[src/rtl/y_mux4_arbiter_if.sv]
// y_mux4_arbiter_if: bundle of the four requester ports and the single consumer port.
// The in_last vector only exists when the design is built with ARB_BURST_EN.
// The slave modport is the arbiter's view; the master modport is the producer/consumer side.
interface y_mux4_arbiter_if #(
  parameter int SIZE = 32
);
  logic [3:0]      in_req;
  logic [SIZE-1:0] in_data0;
  logic [SIZE-1:0] in_data1;
  logic [SIZE-1:0] in_data2;
  logic [SIZE-1:0] in_data3;
`ifdef ARB_BURST_EN
  logic [3:0]      in_last;
`endif
  logic [3:0]      in_ready;
  logic            out_valid;
  logic [SIZE-1:0] out_data;
  logic [1:0]      out_src;
  logic            out_ready;
  logic            busy;

`ifdef ARB_BURST_EN
  modport master (
    output in_req, in_data0, in_data1, in_data2, in_data3, in_last, out_ready,
    input  in_ready, out_valid, out_data, out_src, busy
  );
  modport slave (
    input  in_req, in_data0, in_data1, in_data2, in_data3, in_last, out_ready,
    output in_ready, out_valid, out_data, out_src, busy
  );
`else
  modport master (
    output in_req, in_data0, in_data1, in_data2, in_data3, out_ready,
    input  in_ready, out_valid, out_data, out_src, busy
  );
  modport slave (
    input  in_req, in_data0, in_data1, in_data2, in_data3, out_ready,
    output in_ready, out_valid, out_data, out_src, busy
  );
`endif
endinterface

[src/rtl/y_mux4_arbiter.sv]
// y_mux4_arbiter: round-robin arbiter sharing one SIZE-wide 4:1 word mux among four
// requesters. A winner is picked in IDLE, its word is captured through the mux in GRANT,
// and the captured word is offered downstream with valid/ready in OUT.
// Build option: define ARB_BURST_EN to add in_last and lock the grant across a burst.

// YMux4: plain 4-to-1 word multiplexer.
module YMux4 #(
  parameter int SIZE = 32
) (
  input  logic [1:0]      i_sel,
  input  logic [SIZE-1:0] i_d0,
  input  logic [SIZE-1:0] i_d1,
  input  logic [SIZE-1:0] i_d2,
  input  logic [SIZE-1:0] i_d3,
  output logic [SIZE-1:0] o_y
);
  // Select one of the four words.
  always_comb begin
    o_y = i_d0;
    case (i_sel)
      2'd0:    o_y = i_d0;
      2'd1:    o_y = i_d1;
      2'd2:    o_y = i_d2;
      default: o_y = i_d3;
    endcase
  end
endmodule

module y_mux4_arbiter #(
  parameter int SIZE = 32
) (
  input logic               clk,
  input logic               rst_n,
  y_mux4_arbiter_if.slave   bus
);
  typedef enum logic [1:0] {
    IDLE  = 2'd0,
    GRANT = 2'd1,
    OUT   = 2'd2
  } state_t;

  state_t          r_state;
  state_t          w_nextState;
  logic [1:0]      r_sel;
  logic [1:0]      r_ptr;
  logic [1:0]      w_winner;
  logic            w_anyReq;
  logic            w_grantOk;
  logic [SIZE-1:0] w_muxData;
  logic [SIZE-1:0] r_outData;
  logic [1:0]      r_outSrc;
`ifdef ARB_BURST_EN
  logic            r_last;
`endif

  YMux4 #(.SIZE(SIZE)) u_mux (
    .i_sel (r_sel),
    .i_d0  (bus.in_data0),
    .i_d1  (bus.in_data1),
    .i_d2  (bus.in_data2),
    .i_d3  (bus.in_data3),
    .o_y   (w_muxData)
  );

  // Round-robin scan starting just after the last winner; walking k downwards lets the
  // closest requester to ptr+1 overwrite the others.
  always_comb begin
    w_winner = 2'd0;
    w_anyReq = 1'b0;
    for (int k = 4; k >= 1; k--) begin
      if (bus.in_req[r_ptr + 2'(k)]) begin
        w_winner = r_ptr + 2'(k);
        w_anyReq = 1'b1;
      end
    end
  end

  // The granted requester still holds its request, so its word can be taken this cycle.
  assign w_grantOk = (r_state == GRANT) && bus.in_req[r_sel];

  // State register.
  always_ff @(posedge clk or negedge rst_n) begin
    if (!rst_n) begin
      r_state <= IDLE;
    end else begin
      r_state <= w_nextState;
    end
  end

  // Next-state logic: a withdrawn request in GRANT falls back to IDLE without capture.
  always_comb begin
    w_nextState = r_state;
    case (r_state)
      IDLE: begin
        if (w_anyReq) begin
          w_nextState = GRANT;
        end
      end
      GRANT: begin
        if (w_grantOk) begin
          w_nextState = OUT;
        end else begin
          w_nextState = IDLE;
        end
      end
      OUT: begin
        if (bus.out_ready) begin
`ifdef ARB_BURST_EN
          w_nextState = r_last ? IDLE : GRANT;
`else
          w_nextState = IDLE;
`endif
        end
      end
      default: w_nextState = IDLE;
    endcase
  end

  // Select, pointer and output word registers; the word is held untouched through OUT.
  always_ff @(posedge clk or negedge rst_n) begin
    if (!rst_n) begin
      r_sel     <= 2'd0;
      r_ptr     <= 2'd3;
      r_outData <= '0;
      r_outSrc  <= 2'd0;
`ifdef ARB_BURST_EN
      r_last    <= 1'b1;
`endif
    end else begin
      if ((r_state == IDLE) && w_anyReq) begin
        r_sel <= w_winner;
      end
      if (w_grantOk) begin
        r_outData <= w_muxData;
        r_outSrc  <= r_sel;
        r_ptr     <= r_sel;
`ifdef ARB_BURST_EN
        r_last    <= bus.in_last[r_sel];
`endif
      end
    end
  end

  assign bus.in_ready  = w_grantOk ? (4'b0001 << r_sel) : 4'b0000;
  assign bus.out_valid = (r_state == OUT);
  assign bus.out_data  = r_outData;
  assign bus.out_src   = r_outSrc;
  assign bus.busy      = (r_state != IDLE);

endmodule

[src/flat_wrapper.sv]
// flat-port wrapper written by rule: the top's interface ports become plain ports
module y_mux4_arbiter_flat 
#(
  parameter int SIZE = 32
)
  (clk, rst_n, bus_in_req, bus_in_data0, bus_in_data1, bus_in_data2, bus_in_data3, bus_out_ready, bus_in_ready, bus_out_valid, bus_out_data, bus_out_src, bus_busy);
  y_mux4_arbiter_if #(.SIZE(SIZE)) bus_i ();
  input logic clk;
  input logic rst_n;
  input wire logic [$bits(bus_i.in_req)-1:0] bus_in_req;
  input wire logic [$bits(bus_i.in_data0)-1:0] bus_in_data0;
  input wire logic [$bits(bus_i.in_data1)-1:0] bus_in_data1;
  input wire logic [$bits(bus_i.in_data2)-1:0] bus_in_data2;
  input wire logic [$bits(bus_i.in_data3)-1:0] bus_in_data3;
  input wire logic [$bits(bus_i.out_ready)-1:0] bus_out_ready;
  output wire logic [$bits(bus_i.in_ready)-1:0] bus_in_ready;
  output wire logic [$bits(bus_i.out_valid)-1:0] bus_out_valid;
  output wire logic [$bits(bus_i.out_data)-1:0] bus_out_data;
  output wire logic [$bits(bus_i.out_src)-1:0] bus_out_src;
  output wire logic [$bits(bus_i.busy)-1:0] bus_busy;
  assign bus_i.in_req = bus_in_req;
  assign bus_i.in_data0 = bus_in_data0;
  assign bus_i.in_data1 = bus_in_data1;
  assign bus_i.in_data2 = bus_in_data2;
  assign bus_i.in_data3 = bus_in_data3;
  assign bus_i.out_ready = bus_out_ready;
  assign bus_in_ready = bus_i.in_ready;
  assign bus_out_valid = bus_i.out_valid;
  assign bus_out_data = bus_i.out_data;
  assign bus_out_src = bus_i.out_src;
  assign bus_busy = bus_i.busy;
  y_mux4_arbiter #(.SIZE(SIZE)) u_core (.clk(clk), .rst_n(rst_n), .bus(bus_i));
endmodule
[config.mk]
export PLATFORM = asap7
export DESIGN_NAME = y_mux4_arbiter_flat
export DESIGN_NICKNAME = d
export VERILOG_FILES = /design/src/rtl/y_mux4_arbiter_if.sv /design/src/rtl/y_mux4_arbiter.sv /design/src/flat_wrapper.sv
export SDC_FILE = /design/constraint.sdc
export NUM_CORES = 1
export LEC_CHECK = 0
export BUFFER_PORTS_ARGS = -buffer_cell BUFx2_ASAP7_75t_R
export CAP_MARGIN = 20
export CORE_UTILIZATION = 45
export CORNER = WC
export DETAILED_ROUTE_END_ITERATION = 16
export HOLD_SLACK_MARGIN = 15.0
export PLACE_DENSITY = 0.82
export SYNTH_ARGS = -nofsm -noshare
export SYNTH_HDL_FRONTEND = slang
export SYNTH_SLANG_ARGS = --single-unit
[constraint.sdc]
# times in ps, capacitances in fF
create_clock -name clk -period 530 [get_ports clk]
set_input_delay 26.5 -clock clk [delete_from_list [all_inputs] [get_ports clk]]
set_output_delay 26.5 -clock clk [all_outputs]
set_load 3 [all_outputs]
# --- After elaboration in Yosys (flattened, before gate mapping) ---
# Index checks and enable logic that the tools add are counted.
op_classes:
  shifts: 1
  reduce_logical: 6
  bitwise_logic: 0
  mul: 0
  n_eq_ne: 6
  addsub: 3
  n_lt_le_gt_ge: 5
  n_mux: 24
  div: 0
op_table:
  columns: ["cell", "n"]
  rows:
  - ["$pmux W32 S3", 1]
  - ["$lt A2 B3 Y1 const B", 5]
  - ["$mux W2", 7]
  - ["$bmux W1 S2", 5]
  - ["$mux W1", 9]
  - ["$pmux W2 S3", 1]
  - ["$add A2 B2 Y2 const B", 2]
  - ["$eq A2 B1 Y1 const B", 2]
  - ["$eq A2 B2 Y1 const B", 2]
  - ["$logic_not A2 Y1", 2]
  - ["$mux W4", 1]
  - ["$shl A1 B2 Y4 const A", 1]
  - ["$add A2 B1 Y2 const B", 1]
  - ["$logic_and A1 B1 Y1", 2]
  - ["$ne A2 B1 Y1 const B", 1]
  - ["$ne A2 B2 Y1 const B", 1]
  - ["$reduce_and A2 Y1", 1]
  - ["$reduce_bool A2 Y1", 1]
totals:
  out_inout_bits: 40
  latch_bits: 0
  elab_cells: 50
  ff_bits: 40
  romBits: 0
  input_bits: 135
  ramBits: 0
  mem_count: 0

# --- Logic depth before layout (Yosys ltp) ---
logic_depth:
  ltp_word: 8
  mapped_depth: 6
  depth_no_buf: 5

# --- Modules after synthesis ---
# A second synthesis with hierarchy kept.
hier_totals:
  cells_unflattened: 450
  area_unflattened_um2: 53.479
modules_own_cells:
  columns: ["mod", "seq_area_each_um2", "area_each_um2", "cells_each", "instances"]
  rows:
  - ["y_mux4_arbiter", 15.163, 30.035, 205, 1]
  - ["YMux4", 0.000, 23.445, 245, 1]

# --- Worst setup path after synthesis ---
# Ideal clock, no wire load.
synth_path:
  path_kind: "register -> register"
  start: "register u_core.r_sel[0]"
  end: "register u_core.r_outData[10], in the netlist u_core.bus.out_data[10]"
  path_stages_with_launch: 6
  setup_time_ps: 38.5
  path_slack_ps: 125.5
  synth_period_minus_slack_ps: 404.5
  t_arrival_ps: 366.0
  n_path_buf: 2
  t_required_ps: 491.5
  cell_sequence: "DFFASRHQNx1 > BUFx6f > BUFx2 > OA211x2 > OR5x1 > OAI21x1"
synth_via:
  elab_chain_len: 3
  elab_cells_between_ends: 7
  classes_between: "eq/ne: 2; mux: 3; reduce/logical: 2"
synth_rtl:
  columns: ["item", "line_no", "text"]
  rows:
  - ["start: declaration", "y_mux4_arbiter.sv:44", "logic [1:0] r_sel;"]
  - ["start signal: assignment", "y_mux4_arbiter.sv:131", "r_sel <= w_winner;"]
  - ["$bmux W1 S2", "y_mux4_arbiter.sv:79", "assign w_grantOk = (r_state == GRANT) && bus.in_req[r_sel];"]
  - ["$mux W1 (not written as such)", "y_mux4_arbiter.sv:79", null]
  - ["$logic_and A1 B1 Y1", "y_mux4_arbiter.sv:79", null]
  - ["end signal: assignment", "y_mux4_arbiter.sv:134", "r_outData <= w_muxData;"]
  - ["end: declaration", "y_mux4_arbiter.sv:50", "logic [SIZE-1:0] r_outData;"]
# Several ways; a longest one is shown, not always the timed one. The select of a mux whose other input is x is not followed.
# A chain may end at the register's enable or synchronous reset.

# --- Worst setup path after layout ---
layout_path:
  start: "register u_core.r_sel[0]"
  end: "register u_core.r_outData[14], in the netlist u_core.bus.out_data[14]"
# The elaborated chain is that of the path after synthesis.

==> impl_metrics.json <==
{
  "syn-cell-area_um2": 48.8,
  "crit_path_frequent_cell": "BUFx2_ASAP7_75t_R",
  "timing.critical_path.required_ps": 583,
  "final_hold_viol_count": 0,
  "highest_count_cells_in_the_layout_ignoring_fill_and_taps": "BUFx2_ASAP7_75t_R (222), INVx1_ASAP7_75t_R (104), NAND2x1_ASAP7_75t_R (66), OA211x2_ASAP7_75t_R (66)",
  "route.detailed.vias_per_inst": 6.41,
  "status": "finished, final reports clean",
  "critPathLaunchType": "register",
  "clk_latency_ps": 82,
  "level_count_of_the_clock_h_tree": 2,
  "finalPower_mw": 0.598,
  "gr-total-overflow": 0,
  "ff_latch_area_um2": 15.2,
  "start_util": 0.459,
  "synthCells": 414,
  "grt_pass1_vias": 4555,
  "critical_path.top_delay_family": "buffers and inverters",
  "pin_count": 175,
  "largest_net_degree_at_the_start_of_global_routing": 67,
  "finalInstanceArea_um2": 65.9,
  "route.vias.total": 4641,
  "drt_iter0_drc": 133,
  "synth_top_area_share": 0.311,
  "cp_cell_instances": "BUFx6f > NAND2x1 > OA211x2 > BUFx2 > OR5x1 > BUFx2 > OAI21x1",
  "power_per_cell_area_nw_per_um2": 9070,
  "yosys.area_share.simple": 0.235,
  "synthesis.area_per_instance_um2": 0.118,
  "fillCellCount": 594,
  "critical_path.slowest_cell": "DFFASRHQNx1_ASAP7_75t_R",
  "grt_setup_unrepaired": "no",
  "yosysSeqAreaShare": 0.311,
  "synth_area_leaders": "DFFASRHQNx1_ASAP7_75t_R (31%), OA211x2_ASAP7_75t_R (16%), NAND2x1_ASAP7_75t_R (12%)",
  "dieArea_um2": 154,
  "placement.cell_area_um2": 62.6,
  "detailedPlacementHpwl_um": 1030,
  "drv.max_cap_violation_count": 0,
  "layout.cells.non_filler": 724,
  "area_growth_pct": 35.1,
  "drt_first_pass_iters": 4,
  "finalClockSkew_ps": 8.82,
  "setup_total_negative_slack_ps": 0,
  "core_region_area_um2": 106,
  "placementRows": 38,
  "pre_cts_ws_ps": 71.8,
  "root_buffer": "BUFx2_ASAP7_75t_R",
  "crit_path_max_incr_delay_ps": 137,
  "final_common_cell": "BUFx2_ASAP7_75t_R",
  "fin_ws_ps": 26.4,
  "min_period_ps": 504,
  "crit_arrival_ps": 557,
  "static_leakage_power_nw": 625,
  "synth-async-reset-ratio": 1.00,
  "fmax_ghz": 1.99,
  "path_max_fanout": 62,
  "main_combinational_cell_family_by_area_after_synthesis": "compound AO/OA/AOI/OAI gates",
  "max-vdd-ir-drop_uv": 5050,
  "total_cts_buffers": 5,
  "fin_hold_ws_ps": 17.4,
  "drtAntennaViolNets": 0,
  "finalWirelength_um": 1310,
  "clkTransAtPathRegs_ps": 63,
  "final.period_utilization": 0.950,
  "setup_slack_of_the_worst_register_to_register_path_ps": 26,
  "critPathKind": "register to register",
  "routedWlPerCell_um": 1.81,
  "synth_compound_gate_area_share": 0.278,
  "synth_fa_ha_area_frac": 0,
  "die_outline_height_um": 12.4,
  "finalSetupViolCount": 0,
  "drc": 0,
  "cts-root-to-sink-buffers": 2,
  "setup.worst_path.end_class": "register",
  "ratio_of_cells_with_drive_above_1_in_the_final_layout": 0.475,
  "io_buffer_count": 174,
  "post_synth_xor_area_fraction": 0,
  "relSlewSlack": 0.399,
  "synth_top_flop_cell": "DFFASRHQNx1_ASAP7_75t_R",
  "postCtsSetupRepairBufs": 0,
  "worstMarginPinSlew_ps": 192,
  "worst-path-buf-inv": 3,
  "grt_pass1_wl_um": 2030,
  "globalplace.congestion": 0.540,
  "dieWidth_um": 12.4,
  "multiInputGateArea_um2": 25.0,
  "place_inst": 681,
  "ys_warn_count": 1,
  "synth_top_cell_by_area": "DFFASRHQNx1_ASAP7_75t_R",
  "tritoncts_clock_tree": "done",
  "clock_sink_count": 40,
  "antenna-diode-count": 0,
  "layout.nets": 782,
  "holdCritPathClass": "input port to async pin",
  "track_usage": 0.102,
  "ys_types": 28,
  "final_core_util": 0.620,
  "yosys_register_bits": 40,
  "final-max-slew-violation-count": 0
}
-- layout make-up --
type / count / share of cell area
Multi-Input combinational cell: 232 / 0.380
Inverter: 107 / 0.0719
Sequential cell: 40 / 0.230
Timing Repair Buffer: 221 / 0.247
Clock inverter: 2 / 0.00243
Clock buffer: 6 / 0.00863
Tie cell: 40 / 0.0265
Tap cell: 76 / 0.0336
-- tightest hold or removal path, delay by kind of cell --
family   cells  cell delay (ps)
buf+inv      4              130
-- state kept, by name (all words and copies together), names as in the netlist --
register,count
u_core.r_sel,2
u_core.r_state,2
u_core.bus.out_data,32
u_core.bus.out_src,2
u_core.r_ptr,2
-- what timing repair did --
| item | 4_1_cts | 5_1_grt |
|---|---|---|
| setup endpoints to repair | 2 | 0 |
| hold buffers | 8 | 27 |
| gates resized for setup | 1 | 0 |
| endpoints found under the hold margin | 29 | 14 |
-- worst paths after layout --
kind / start / end / cells after the start
setup / recovery: u_core.r_sel[0] / u_core.bus.out_data[14] / 7
hold / removal: rst_n / u_core.bus.out_data[17] / 4
setup reg to reg: u_core.r_sel[0] / u_core.bus.out_data[14] / 7
hold reg to reg: u_core.bus.out_data[23] / u_core.bus.out_data[23] / 1
min in group clk: bus_in_data0[6] / u_core.bus.out_data[6] / 5
max in group asynchronous: rst_n / u_core.r_ptr[1] / 4
-- cells by family after synthesis --
kind of cell	after synthesis
buf+inv	141
simple gates	119
compound gates	113
flops	40
other cells	1
-- cell usage after synthesis, types with 2 or more instances --
cell type / number
AO21x1_ASAP7_75t_R: 2
BUFx2_ASAP7_75t_R: 23
BUFx12f_ASAP7_75t_R: 6
AOI21x1_ASAP7_75t_R: 5
BUFx4f_ASAP7_75t_R: 3
OR5x1_ASAP7_75t_R: 32
AND3x1_ASAP7_75t_R: 7
AND2x2_ASAP7_75t_R: 4
OR4x1_ASAP7_75t_R: 2
AOI211x1_ASAP7_75t_R: 2
NAND2x1_ASAP7_75t_R: 66
OA21x2_ASAP7_75t_R: 2
AO211x2_ASAP7_75t_R: 3
NOR2x1_ASAP7_75t_R: 4
DFFASRHQNx1_ASAP7_75t_R: 40
OAI21x1_ASAP7_75t_R: 32
OA211x2_ASAP7_75t_R: 66
INVx1_ASAP7_75t_R: 105
-- where the power goes --
| group | switching [mW] | leakage, nW | total (mW) | internal, mW |
|---|---|---|---|---|
| Clock | 0.0245 | 11.4 | 0.0398 | 0.0153 |
| Combinational | 0.216 | 518 | 0.402 | 0.186 |
| Sequential | 0.0323 | 95.4 | 0.156 | 0.123 |
-- layer usage --
metal / GRT usage / vias to the layer above / wire length [um]
M3: 0.208 / 361 / 629
M4: 0.0358 / 126 / 152
M1: - / 1822 / -
M5: 0.0542 / 2 / 118
M7: 0 / - / 0
M6: 0 / 0 / 0
M2: 0.201 / 2330 / 407
Note: power is estimated with default switching activity, not from simulation.
